### config.mk
export PLATFORM = ihp-sg13g2
export DESIGN_NAME = memory_stage
export DESIGN_NICKNAME = d
export VERILOG_FILES = /design/src/rtl/cpu_pkg.sv /design/src/rtl/dmem_access_ctrl.sv /design/src/rtl/memory_stage.sv
export SDC_FILE = /design/constraint.sdc
export NUM_CORES = 1
export LEC_CHECK = 0
export CORE_MARGIN = 30
export CORE_UTILIZATION = 62
export DETAILED_ROUTE_END_ITERATION = 6
export DONT_BUFFER_PORTS = 1
export HOLD_SLACK_MARGIN = 0.06
export PLACE_DENSITY_LB_ADDON = 0.2
export SLEW_MARGIN = 5
export SYNTH_ARGS = -nofsm -noshare
export SYNTH_HDL_FRONTEND = slang
export SYNTH_SLANG_ARGS = --single-unit
### constraint.sdc
create_clock -name clk -period 1.5 [get_ports clk]
set_input_delay 0.225 -clock clk [delete_from_list [all_inputs] [get_ports clk]]
set_output_delay 0.225 -clock clk [all_outputs]
set_load 0.005 [all_outputs]
### src/rtl/cpu_pkg.sv
`default_nettype none
// ============================================================================
//  Module   : cpu_pkg
//  Purpose  : Shared types and constants for the 64-bit pipeline stages.
//             Provides the data-memory FSM state encoding, datapath and
//             register-file widths, NZCV flag bit positions, and a small
//             alignment helper.
//  Revision : 1.0  initial release
// ============================================================================
package cpu_pkg;

   localparam int DATA_W = 64;
   localparam int REG_AW = 5;

   // NZCV flag positions within a [0:3] flag vector (N is the MSB, bit 0)
   localparam int FLAG_N = 0;
   localparam int FLAG_Z = 1;
   localparam int FLAG_C = 2;
   localparam int FLAG_V = 3;

   typedef enum logic [0:0] {
      IDLE   = 1'b0,
      ACCESS = 1'b1
   } mem_state_t;

   // Data-memory accesses are 64-bit words, so the three address LSBs
   // must be zero.
   function automatic logic dword_misaligned(input logic [2:0] low_bits);
      return (low_bits != 3'b000);
   endfunction

endpackage
`default_nettype wire

### src/rtl/dmem_access_ctrl.sv
`default_nettype none
// ============================================================================
//  Module   : dmem_access_ctrl
//  Purpose  : Data-memory access controller. Owns the IDLE/ACCESS FSM, the
//             ack timeout counter, the request holding registers and the
//             fault pulse.
//  Ports    :
//    clk            in   clock, rising edge
//    rst            in   asynchronous active-low reset
//    i_start        in   accept a legal memory op this cycle (IDLE only)
//    i_bad          in   accept an illegal/misaligned memory op (IDLE only)
//    i_we           in   1 = store
//    i_addr         in   access address
//    i_wdata        in   store data
//    i_dmem_ack     in   memory access complete
//    o_busy         out  FSM is in ACCESS (combinational from state)
//    o_done         out  ack seen while in ACCESS (completes next edge)
//    o_timeout      out  timeout expiry this cycle (faults next edge)
//    o_dmem_req     out  memory request
//    o_dmem_we      out  memory write enable
//    o_dmem_addr    out  memory address
//    o_dmem_wdata   out  memory write data
//    o_fault        out  one-cycle fault pulse
//  Revision : 1.0  initial release
// ============================================================================
module dmem_access_ctrl
   import cpu_pkg::*;
#(
   parameter int DATA_W  = 64,
   parameter int TIMEOUT = 16
) (
   input  logic              clk,
   input  logic              rst,
   input  logic              i_start,
   input  logic              i_bad,
   input  logic              i_we,
   input  logic [0:DATA_W-1] i_addr,
   input  logic [0:DATA_W-1] i_wdata,
   input  logic              i_dmem_ack,
   output logic              o_busy,
   output logic              o_done,
   output logic              o_timeout,
   output logic              o_dmem_req,
   output logic              o_dmem_we,
   output logic [0:DATA_W-1] o_dmem_addr,
   output logic [0:DATA_W-1] o_dmem_wdata,
   output logic              o_fault
);

   localparam int CNT_W = (TIMEOUT > 1) ? $clog2(TIMEOUT) : 1;
   localparam logic [CNT_W-1:0] C_TMAX = CNT_W'((TIMEOUT > 0) ? (TIMEOUT - 1) : 0);

   mem_state_t        r_state;
   logic [CNT_W-1:0]  r_cnt;
   logic              r_req;
   logic              r_we;
   logic [0:DATA_W-1] r_addr;
   logic [0:DATA_W-1] r_wdata;
   logic              r_fault;
   logic              w_tmo_hit;

   generate
      if (TIMEOUT > 0) begin : g_tmo_on
         assign w_tmo_hit = (r_cnt == C_TMAX);
      end else begin : g_tmo_off
         assign w_tmo_hit = 1'b0;
      end
   endgenerate

   assign o_busy    = (r_state == ACCESS);
   assign o_done    = (r_state == ACCESS) && i_dmem_ack;
   // Ack has priority over an expiring timeout in the same cycle.
   assign o_timeout = (r_state == ACCESS) && !i_dmem_ack && w_tmo_hit;

   always_ff @(posedge clk or negedge rst) begin
      if (!rst) begin
         r_state <= IDLE;
         r_cnt   <= '0;
         r_req   <= 1'b0;
         r_we    <= 1'b0;
         r_addr  <= '0;
         r_wdata <= '0;
         r_fault <= 1'b0;
      end else begin
         r_fault <= 1'b0;
         case (r_state)
            IDLE: begin
               r_cnt <= '0;
               if (i_bad) begin
                  r_fault <= 1'b1;
               end else if (i_start) begin
                  r_state <= ACCESS;
                  r_req   <= 1'b1;
                  r_we    <= i_we;
                  r_addr  <= i_addr;
                  r_wdata <= i_wdata;
               end
            end
            ACCESS: begin
               if (i_dmem_ack) begin
                  r_req   <= 1'b0;
                  r_state <= IDLE;
                  r_cnt   <= '0;
               end else if (w_tmo_hit) begin
                  r_req   <= 1'b0;
                  r_fault <= 1'b1;
                  r_state <= IDLE;
                  r_cnt   <= '0;
               end else begin
                  r_cnt <= r_cnt + 1'b1;
               end
            end
            default: begin
               r_state <= IDLE;
               r_req   <= 1'b0;
               r_cnt   <= '0;
            end
         endcase
      end
   end

   assign o_dmem_req   = r_req;
   assign o_dmem_we    = r_we;
   assign o_dmem_addr  = r_addr;
   assign o_dmem_wdata = r_wdata;
   assign o_fault      = r_fault;

endmodule
`default_nettype wire

### src/rtl/memory_stage.sv
`default_nettype none
// ============================================================================
//  Module   : memory_stage
//  Purpose  : Memory stage of the 64-bit pipeline. Accepts packets from the
//             execute/memory register, runs loads/stores over a req/ack
//             data-memory port (stalling upstream while busy), holds the
//             NZCV flag register and emits a registered writeback packet.
//  Ports    :
//    clk, rst                  clock / asynchronous active-low reset
//    in_valid                  upstream packet valid
//    alu_result, operand_b     ALU result (address) / store data
//    regwrite, write_addr      destination enable / register
//    memwrite, memtoreg        store / load
//    setflags, flags           NZCV update enable / value
//    stall                     upstream must hold
//    dmem_req/we/addr/wdata    data-memory request
//    dmem_rdata, dmem_ack      data-memory response
//    wb_valid/regwrite/addr/data  writeback packet
//    flag_reg                  architectural NZCV
//    mem_fault                 one-cycle fault pulse
//  Revision : 1.0  initial release
// ============================================================================
module memory_stage
   import cpu_pkg::*;
#(
   parameter int DATA_W  = 64,
   parameter int REG_AW  = 5,
   parameter int TIMEOUT = 16
) (
   input  logic              clk,
   input  logic              rst,
   input  logic              in_valid,
   input  logic [0:DATA_W-1] alu_result,
   input  logic [0:DATA_W-1] operand_b,
   input  logic              regwrite,
   input  logic [0:REG_AW-1] write_addr,
   input  logic              memwrite,
   input  logic              memtoreg,
   input  logic              setflags,
   input  logic [0:3]        flags,
   output logic              stall,
   output logic              dmem_req,
   output logic              dmem_we,
   output logic [0:DATA_W-1] dmem_addr,
   output logic [0:DATA_W-1] dmem_wdata,
   input  logic [0:DATA_W-1] dmem_rdata,
   input  logic              dmem_ack,
   output logic              wb_valid,
   output logic              wb_regwrite,
   output logic [0:REG_AW-1] wb_addr,
   output logic [0:DATA_W-1] wb_data,
   output logic [0:3]        flag_reg,
   output logic              mem_fault
);

   logic w_accept;
   logic w_memop;
   logic w_illegal;
   logic w_misal;
   logic w_bad;
   logic w_start;
   logic w_busy;
   logic w_done;
   logic w_timeout;

   logic              r_wb_valid;
   logic              r_wb_regwrite;
   logic [0:REG_AW-1] r_wb_addr;
   logic [0:DATA_W-1] r_wb_data;
   logic [0:3]        r_flag_reg;

   assign stall     = w_busy;
   assign w_accept  = in_valid && !w_busy;
   assign w_memop   = memwrite || memtoreg;
   assign w_illegal = memwrite && memtoreg;
   assign w_misal   = dword_misaligned(alu_result[DATA_W-3:DATA_W-1]);
   assign w_bad     = w_accept && w_memop && (w_illegal || w_misal);
   assign w_start   = w_accept && w_memop && !w_illegal && !w_misal;

   dmem_access_ctrl #(
      .DATA_W  (DATA_W),
      .TIMEOUT (TIMEOUT)
   ) u_ctrl (
      .clk          (clk),
      .rst          (rst),
      .i_start      (w_start),
      .i_bad        (w_bad),
      .i_we         (memwrite),
      .i_addr       (alu_result),
      .i_wdata      (operand_b),
      .i_dmem_ack   (dmem_ack),
      .o_busy       (w_busy),
      .o_done       (w_done),
      .o_timeout    (w_timeout),
      .o_dmem_req   (dmem_req),
      .o_dmem_we    (dmem_we),
      .o_dmem_addr  (dmem_addr),
      .o_dmem_wdata (dmem_wdata),
      .o_fault      (mem_fault)
   );

   always_ff @(posedge clk or negedge rst) begin
      if (!rst) begin
         r_flag_reg <= '0;
      end else if (w_accept && setflags) begin
         r_flag_reg <= flags;
      end
   end

   // Acceptance and completion are mutually exclusive: completion only
   // happens in ACCESS, where stall blocks acceptance.
   always_ff @(posedge clk or negedge rst) begin
      if (!rst) begin
         r_wb_valid    <= 1'b0;
         r_wb_regwrite <= 1'b0;
         r_wb_addr     <= '0;
         r_wb_data     <= '0;
      end else begin
         r_wb_valid <= 1'b0;
         if (w_accept && !w_memop) begin
            r_wb_valid    <= 1'b1;
            r_wb_data     <= alu_result;
            r_wb_addr     <= write_addr;
            r_wb_regwrite <= regwrite;
         end else if (w_bad) begin
            r_wb_regwrite <= 1'b0;
         end else if (w_start) begin
            r_wb_addr     <= write_addr;
            r_wb_regwrite <= regwrite;
         end else if (w_done) begin
            r_wb_valid <= 1'b1;
            // The held request address is the ALU result captured at
            // acceptance, which is what a store writes back.
            if (dmem_we) begin
               r_wb_data     <= dmem_addr;
               r_wb_regwrite <= 1'b0;
            end else begin
               r_wb_data <= dmem_rdata;
            end
         end else if (w_timeout) begin
            r_wb_regwrite <= 1'b0;
         end
      end
   end

   assign wb_valid    = r_wb_valid;
   assign wb_regwrite = r_wb_regwrite;
   assign wb_addr     = r_wb_addr;
   assign wb_data     = r_wb_data;
   assign flag_reg    = r_flag_reg;

endmodule
`default_nettype wire

==> out/qor.yml, run 1 <==
sta:
  fin_crit_ns: 1.312
  fin_crit_sh_pct: 87.45
  skew_ns: 0.01690
  max_freq_mhz: 762.3
  worst_pin_slew_ns: 0.2930
  drv_fanout: 0
  setup_tns_ns: 0
  grt_setup_unrepaired: "false"
  setup_viol: 0
  slew_violations: 0
  slew_headroom_pct: 88.31
  finalHoldViolations: 0
hold_path:
  hp-class: "input pin to async pin"
power:
  ir_worst_vdd_uv: 7264
  seq_power_share_pct: 61.7
  sw_frac_of_total_pct: 19.43
  power_frac_comb_pct: 12.4
  p_total_uw: 17880
  pwr-share-clk_pct: 25.9
  switchingPower_uw: 3474
  p_leak_uw: 0.6632
  p_per_area_nw_per_um2: 859.6
  internal_power_uw: 14410
worst_setup_path:
  cp_max_fo: 8
  startpoint_type: "flop"
  critPathKind: "flop to flop"
  crit_arrival_ns: 1.49
  end_kind: "flop"
  crit_required_ns: 1.67
die:
  die_w_um: 227.4
  coreArea_um2: 27780
  io_pins: 416
  fp-row-count: 44
  dieArea_um2: 51730
  tapcell.inserted: 0
  die_y_um: 227.4
  start_util_pct: 62.57
global_route:
  grt_max_degree: 212
  overflow: 0
  antenna_found_initial: 0
  grt_pass1_wl_um: 64180
  grt_usage_pct: 11.61
  grt_pass1_vias: 6312
clock_tree:
  cts_root_buffer: "buf_8"
  cts_buffers: 32
  cts_tree: "done"
  worstSkewPairLatency_ns: 0.30
  htreeDepth: 2
  cts_sinks: 211
  path_clk_slew_ns: 0.03
  post-cts-setup-buffers: 0
  clk_path_buf_depth: 3
routing:
  avgViaCountPerCell: 7.455
  dr_wl_metal4_um: 1399
  via_count: 5964
  wl_per_cell_um: 58.72
  drt-initial-drc-count: 387
  drc: 0
  drt-metal2-wl_um: 24010
  metal3WireLength_um: 21570
  drt_wl_total_um: 46980
  drtPass1Iterations: 4
  ant_nets: 0
yosys:
  synth_area_per_cell_um2: 28.31
  netlist_area_um2: 17380
  ys_ff_latch: 211
  synth_common_cells: "327 x mux2_1, 211 x dfrbpq_1, 14 x buf_4"
  synth_cell_type_count: 24
  ys_warn_count: 1
  synth_area_leaders: "dfrbpq_1 59%, mux2_1 34%, buf_16 1.6%, buf_4 1.2%, buf_8 0.95%"
  yosysTopAreaCell: "dfrbpq_1"
  ys.flop_type: "dfrbpq_1"
  ys_seq_area_share_pct: 59.47
  synth_nets: 823
  yosysMostFrequentCell: "mux2_1"
  synth_top_area_share_pct: 59.47
  syn_inst: 614
placement:
  place_inst: 632
  io_buffers: 0
  dpl-instance-area_um2: 17180
  dp_hpwl_um: 33750
  place_congestion: 0.6410
finish:
  n_fill_cell: 910
  n_antenna_cell: 0
  seq_area_um2: 10340
  fin_util_pct: 74.88
  area_growth_syn_to_layout_pct: 19.68
  final_nets: 1009
  final_cells: 800
  stdcell_area_um2: 20800
  multi_input_area_um2: 6291
  drive_above_1_share_pct: 7.500
run_status:
  status: "finished, final reports clean"
job:
  max-cap-violations: 0
-- final cells by class --
| cell class | instances | area share (%) |
|---|---|---|
| flip-flops and latches | 211 | 49.69 |
| multi-input cells | 362 | 30.24 |
| repair buffers | 191 | 13.13 |
| clock buffers | 34 | 6.891 |
| inverters | 2 | 0.05233 |
-- cells in the final DEF, fill, tap and decap left out --
cell type / count
nand2_2: 2
nand2_1: 5
buf_2: 12
and2_1: 3
buf_8: 8
nor2_1: 4
buf_4: 8
o21ai_1: 2
nand4_1: 1
nor2b_1: 1
buf_1: 34
dlygate4sd3_1: 134
nand2b_2: 1
nand3_1: 1
a22oi_1: 1
nand2b_1: 3
or3_1: 3
inv_1: 2
xor2_1: 2
buf_16: 29
a21o_1: 3
xnor2_1: 2
a21oi_1: 1
mux2_1: 327
dfrbpq_1: 211
-- routing by layer --
metal   global-route usage [%]  vias up  share of wire [%]
Metal1                       -     2759                  -
Metal2                   28.72     3041                 51
Metal3                   18.53      162                 46
Metal4                  0.3139        2                3.0
Metal5                       0        -             0.0064
-- critical path, stage by stage (launching register included) --
cell and delay, ns:
dfrbpq_1 0.30, buf_2 0.22, buf_2 0.20, mux2_1 0.20
mux2_1 0.14, mux2_1 0.13
-- through the flow --
| step | hold WS, ns | setup slack [ns] |
|---|---|---|
| after global placement | 0.2935 | 0.2346 |
| final | 0.06156 | 0.1882 |
| after detailed placement | 0.3090 | 0.2050 |
| after CTS | 0.06153 | 0.2204 |
| after global routing | 0.06179 | 0.1296 |
| after floorplan | 0.2709 | 0.4091 |
-- power by group through the flow --
stage               combinational (µW)  clock, µW  sequential, µW
finish                            2230       4630           11000
global route                      2380       4840           11200
CTS                               2150       4630           11000
detailed placement                1940          0           11100
global placement                  1840          0           11100
floorplan                         1730          0           10400
-- final timing paths --
| check | from | endpoint | slack, ns | cells past startpoint |
|---|---|---|---|---|
| hold / removal | rst | u_ctrl.o_dmem_wdata[13] | 0.06 | 0 |
| min in group clk | operand_b[3] | u_ctrl.o_dmem_wdata[3] | 0.09 | 1 |
| max in group asynchronous | rst | wb_data[17] | 1.27 | 0 |
| hold reg to reg | u_ctrl.r_cnt[0] | u_ctrl.r_cnt[0] | 0.31 | 1 |
| setup / recovery | u_ctrl.o_dmem_we | wb_data[58] | 0.19 | 5 |
| setup reg to reg | u_ctrl.o_dmem_we | wb_data[58] | 0.19 | 5 |
-- logic make-up after synthesis --
logic type / Yosys count / synth area share (%)
compound gates: 7 / 0.4382
xor+xnor: 4 / 0.3340
buf+inv: 41 / 4.342
flops: 211 / 59.47
mux: 327 / 34.13
simple gates: 24 / 1.284
-- timing repair --
item	in CTS	in global routing
endpoints found under the hold margin	129	5
hold buffers	129	5
endpoints found under the setup margin	0	0
resized for setup	0	0
No activity file was read; power rests on OpenSTA's default activity.
==> inputs of run 2 (changes only) <==
--- a/config.mk
+++ b/config.mk
@@ -5,6 +5,7 @@
 export SDC_FILE = /design/constraint.sdc
 export NUM_CORES = 1
 export LEC_CHECK = 0
+export ABC_AREA = 1
 export CORE_MARGIN = 30
 export CORE_UTILIZATION = 62
 export DETAILED_ROUTE_END_ITERATION = 6
==> out/qor.yml, run 2 <==
global_route:
  grt_pass1_wl_um: 72630
  grt_usage_pct: 12.05
  antenna_found_initial: 0
  overflow: 0
  grt_pass1_vias: 8604
  grt_max_degree: 212
sta:
  finalHoldViolations: 0
  setup_tns_ns: 0
  max_freq_mhz: 720.6
  worst_pin_slew_ns: 0.2189
  fin_crit_ns: 1.388
  skew_ns: 0.01001
  drv_fanout: 0
  timing.final.ws_setup_ns: 0.1123
  fin_crit_sh_pct: 92.51
  slew_violations: 0
  grt_setup_unrepaired: "false"
  setup_viol: 0
  slew_headroom_pct: 91.27
worst_setup_path:
  end_kind: "flop"
  crit_required_ns: 1.64
  crit_arrival_ns: 1.53
  cp_max_fo: 8
  reg2reg_setup_slack_ns: 0.11
  r2r-start: "u_ctrl.o_busy"
  rr_worst_depth: 9
  startpoint_type: "flop"
  r2r_end: "u_ctrl.o_dmem_wdata[53]"
  critPathKind: "flop to flop"
routing:
  drc: 0
  avgViaCountPerCell: 6.383
  drtPass1Iterations: 4
  ant_nets: 0
  wl_per_cell_um: 37.91
  drt_wl_total_um: 52090
  via_count: 8770
  drt-initial-drc-count: 616
power:
  power_frac_comb_pct: 10.7
  p_per_area_nw_per_um2: 774.0
  seq_power_share_pct: 61.4
  switchingPower_uw: 3465
  p_leak_uw: 0.6730
  internal_power_uw: 13220
  sw_frac_of_total_pct: 20.77
  p_total_uw: 16680
  pwr-share-clk_pct: 27.8
  ir_worst_vdd_uv: 10510
placement:
  dpl-instance-area_um2: 18250
  dp_hpwl_um: 37770
  io_buffers: 0
  place_congestion: 0.6294
  post-place-ws_ns: 0.1716
clock_tree:
  post-cts-setup-buffers: 0
  worstSkewPairLatency_ns: 0.30
  htreeDepth: 2
  path_clk_slew_ns: 0.03
  cts_sinks: 211
  cts_resized: 0
  cts_root_buffer: "buf_8"
  cts_buffers: 32
  cts_tree: "done"
  clk_path_buf_depth: 3
finish:
  drive_above_1_share_pct: 4.294
  area_growth_syn_to_layout_pct: 16.09
  n_antenna_cell: 0
  multi_input_area_um2: 6153
  final_cell_mix: "346 x nand2_1, 211 x dfrbpq_1, 192 x o21ai_1"
  seq_area_um2: 10340
  final_nets: 1583
  stdcell_area_um2: 21560
  layout_commonest_cell: "nand2_1"
  n_fill_cell: 1190
yosys:
  yosysTopAreaCell: "dfrbpq_1"
  netlist_area_um2: 18570
  ys_ff_latch: 211
  yosysMostFrequentCell: "nand2_1"
  synth_nets: 1387
  synth_common_cells: "346 x nand2_1, 211 x dfrbpq_1, 192 x o21ai_1"
  synth_cell_type_count: 19
  syn_inst: 1178
  ys_warn_count: 1
  synth_area_leaders: "dfrbpq_1 56%, nand2_1 14%, o21ai_1 9.4%, inv_1 4.0%, nand3_1 3.4%"
  ys_seq_area_share_pct: 55.67
  synth_top_area_share_pct: 55.67
  ys.flop_type: "dfrbpq_1"
  synth_area_per_cell_um2: 15.76
die:
  io_pins: 416
  tapcell.inserted: 0
  fp-row-count: 45
  dieArea_um2: 54320
  die_y_um: 233.1
  die_w_um: 233.1
  start_util_pct: 63.17
  coreArea_um2: 29390
run_status:
  status: "finished, final reports clean"
hold_path:
  hp-class: "input pin to async pin"
job:
  max-cap-violations: 0
[run 2: worst max path at each step]
stage / from / end / slack [ns] / cells past startpoint
finish: u_ctrl.o_busy / u_ctrl.o_dmem_wdata[53] / 0.11 / 9
global route: u_ctrl.o_busy / wb_data[29] / 0.02 / 10
CTS: u_ctrl.o_busy / wb_data[8] / 0.16 / 9
detailed placement: u_ctrl.o_busy / wb_data[5] / 0.17 / 9
global placement: u_ctrl.o_busy / wb_data[3] / 0.23 / 9
floorplan: alu_result[61] / u_ctrl.o_dmem_wdata[1] / 0.56 / 8
[run 2: power by group through the flow]
stage / clock network (µW) / registers [µW] / logic (µW)
after detailed placement: 0 / 10300 / 1520
after floorplan: 0 / 9760 / 1260
final: 4640 / 10200 / 1790
after global placement: 0 / 10300 / 1440
after global routing: 4840 / 10400 / 2000
after CTS: 4630 / 10300 / 1700
[run 2: cells by family after synthesis]
logic type / synth area share, %
AND/OR/NAND/NOR: 23.30
flip-flops: 55.67
buffers and inverters: 11.20
AO/OA/AOI/OAI: 9.439
multiplexers: 0.3909
[run 2: layout make-up]
| type | instances | area share (%) |
|---|---|---|
| flip-flops and latches | 211 | 47.95 |
| multi-input cells | 757 | 28.54 |
| repair buffers | 233 | 13.28 |
| clock buffers | 34 | 6.649 |
| inverters | 139 | 3.577 |
[run 2: timing repair]
item,in CTS,in global routing
hold endpoints to repair,112,3
endpoints found under the setup margin,0,0
hold buffers,112,3
[run 2: through the flow]
step,util (%),hold WS [ns],instances
5_1_grt,73.34,0.06138,1374
2_1_floorplan,-,0.2452,1178
4_1_cts,73.17,0.06089,1371
3_5_place_dp,62.07,0.2586,1225
6_report,73.34,0.05853,1374
3_3_place_gp,62.07,0.2565,1225
[run 2: worst max-delay path, stage by stage (launching register included)]
cell and delay, ns:
dfrbpq_1 0.25, inv_2 0.06, nand2_2 0.05, nor2_1 0.05
nand2_1 0.09, buf_4 0.14, buf_1 0.17, buf_1 0.21
nand2_1 0.12, o21ai_1 0.09
[run 2: routing by layer]
metal | up-vias | global-route usage [%] | wire length (µm)
Metal1 | 4215 | - | -
Metal2 | 4194 | 28.29 | 24930
Metal3 | 351 | 20.01 | 24460
Metal4 | 10 | 0.6803 | 2480
Metal5 | - | 0.1335 | 218
==> inputs of run 3 (changes only) <==
--- a/config.mk
+++ b/config.mk
@@ -12,6 +12,7 @@
 export DONT_BUFFER_PORTS = 1
 export HOLD_SLACK_MARGIN = 0.06
 export PLACE_DENSITY_LB_ADDON = 0.2
+export REMOVE_ABC_BUFFERS = 1
 export SLEW_MARGIN = 5
 export SYNTH_ARGS = -nofsm -noshare
 export SYNTH_HDL_FRONTEND = slang
==> out/qor.yml, run 3 (synthesis gave the netlist of run 2 again) <==
sta:
  fin_crit_sh_pct: 90.67
  fin_crit_ns: 1.360
  worst_pin_slew_ns: 0.2392
  timing.final.ws_setup_ns: 0.1400
  whs_ns: 0.05027
  slew_headroom_pct: 90.46
  grt_setup_unrepaired: "false"
  slew_violations: 0
  finalHoldViolations: 0
  skew_ns: 0.005178
  max_freq_mhz: 735.3
  drv_fanout: 0
  setup_viol: 0
clock_tree:
  clk_path_buf_depth: 3
  cts_resized: 0
  htreeDepth: 2
  cts_sinks: 211
  post-cts-setup-buffers: 0
  cts_buffers: 32
  cts_tree: "done"
  path_clk_slew_ns: 0.03
  cts_root_buffer: "buf_8"
  hold_buffers: 116
  worstSkewPairLatency_ns: 0.30
placement:
  place_congestion: 0.6382
  dpl-instance-area_um2: 18250
  dp_hpwl_um: 38350
  io_buffers: 0
  post-place-ws_ns: 0.1891
worst_setup_path:
  rr_worst_depth: 9
  critPathKind: "flop to flop"
  worstPathCellList: "inv_2 > nand2_2 > nor2_1 > nand2_1 > buf_4 > buf_1 > buf_1 > nand2_1 > o21ai_1"
  end_kind: "flop"
  cpMaxStageDelayCell: "dfrbpq_1"
  slowest_delay_ns: 0.24
  crit_required_ns: 1.66
  cp_max_fo: 8
  crit_arrival_ns: 1.52
  startpoint_type: "flop"
die:
  die_w_um: 233.1
  start_util_pct: 63.17
  die_y_um: 233.1
  tapcell.inserted: 0
  io_pins: 416
  coreArea_um2: 29390
  fp-row-count: 45
  dieArea_um2: 54320
routing:
  ant_nets: 0
  drc: 0
  drt_wl_total_um: 52040
  drtPass1Iterations: 5
  metal3WireLength_um: 24420
  wl_per_cell_um: 37.66
  via_count: 8794
  topRoutingLayerUsed: "Metal5"
  dr_wl_metal4_um: 2611
  avgViaCountPerCell: 6.363
  drt-initial-drc-count: 631
  drt-metal2-wl_um: 24980
finish:
  stdcell_area_um2: 21600
  final_cell_mix: "346 x nand2_1, 211 x dfrbpq_1, 192 x o21ai_1"
  n_fill_cell: 1161
  layout_commonest_cell: "nand2_1"
  drive_above_1_share_pct: 4.197
  n_antenna_cell: 0
  area_growth_syn_to_layout_pct: 16.32
  final_nets: 1591
global_route:
  grt_max_degree: 212
  grt_pass1_wl_um: 73680
  overflow: 0
  antenna_found_initial: 0
  grt_usage_pct: 12.25
  grt_pass1_vias: 8621
power:
  p_leak_uw: 0.6744
  p_per_area_nw_per_um2: 773.1
  ir_worst_vdd_uv: 6599
run_status:
  status: "finished, final reports clean"
hold_path:
  hp-class: "input pin to async pin"
job:
  max-cap-violations: 0
==> run 3: final cells by class <==
type	count	area, µm²	share of cell area [%]
clock buffer	34	1433	6.636
timing repair buffer	241	2905	13.45
inverter	139	771.1	3.570
multi-input combinational	757	6153	28.49
sequential	211	10340	47.86
==> run 3: final timing paths <==
| kind | slack, ns | startpoint | to |
|---|---|---|---|
| max in group asynchronous | 1.27 | rst | u_ctrl.o_dmem_wdata[63] |
| hold reg to reg | 0.28 | u_ctrl.r_cnt[0] | u_ctrl.r_cnt[0] |
| min in group clk | 0.07 | alu_result[45] | u_ctrl.o_dmem_addr[45] |
| setup reg to reg | 0.14 | u_ctrl.o_busy | u_ctrl.o_dmem_wdata[35] |
| hold / removal | 0.05 | rst | u_ctrl.o_dmem_wdata[2] |
| setup / recovery | 0.14 | u_ctrl.o_busy | u_ctrl.o_dmem_wdata[35] |
==> run 3: report_power, final <==
| group | internal [µW] | switching, µW |
|---|---|---|
| Sequential | 9300 | 967 |
| Clock | 3040 | 1610 |
| Combinational | 884 | 902 |
| Total | 13200 | 3480 |
==> run 3: layer usage <==
| layer | track usage (%) | up-vias |
|---|---|---|
| Metal5 | 0 | - |
| Metal4 | 0.6403 | 4 |
| Metal3 | 20.30 | 328 |
| Metal2 | 29.02 | 4205 |
| Metal1 | - | 4257 |
==> run 3: metrics by stage <==
stage                     power, µW  cells  utilization [%]  setup TNS, ns
after detailed placement      11830   1231            62.10              0
after global routing          17210   1382            73.48              0
after CTS                     16610   1381            73.43              0
after global placement        11750   1231            62.10              0
final                         16700   1382            73.48              0
after floorplan               11030   1107                -        -430.53
==> run 3: critical path, delay by kind of cell (launching register included) <==
family	cells	cell delay, ns
AOI/OAI and AO/OA	1	0.07
buffers and inverters	4	0.61
DFF	1	0.24
and+or+nand+nor	4	0.29
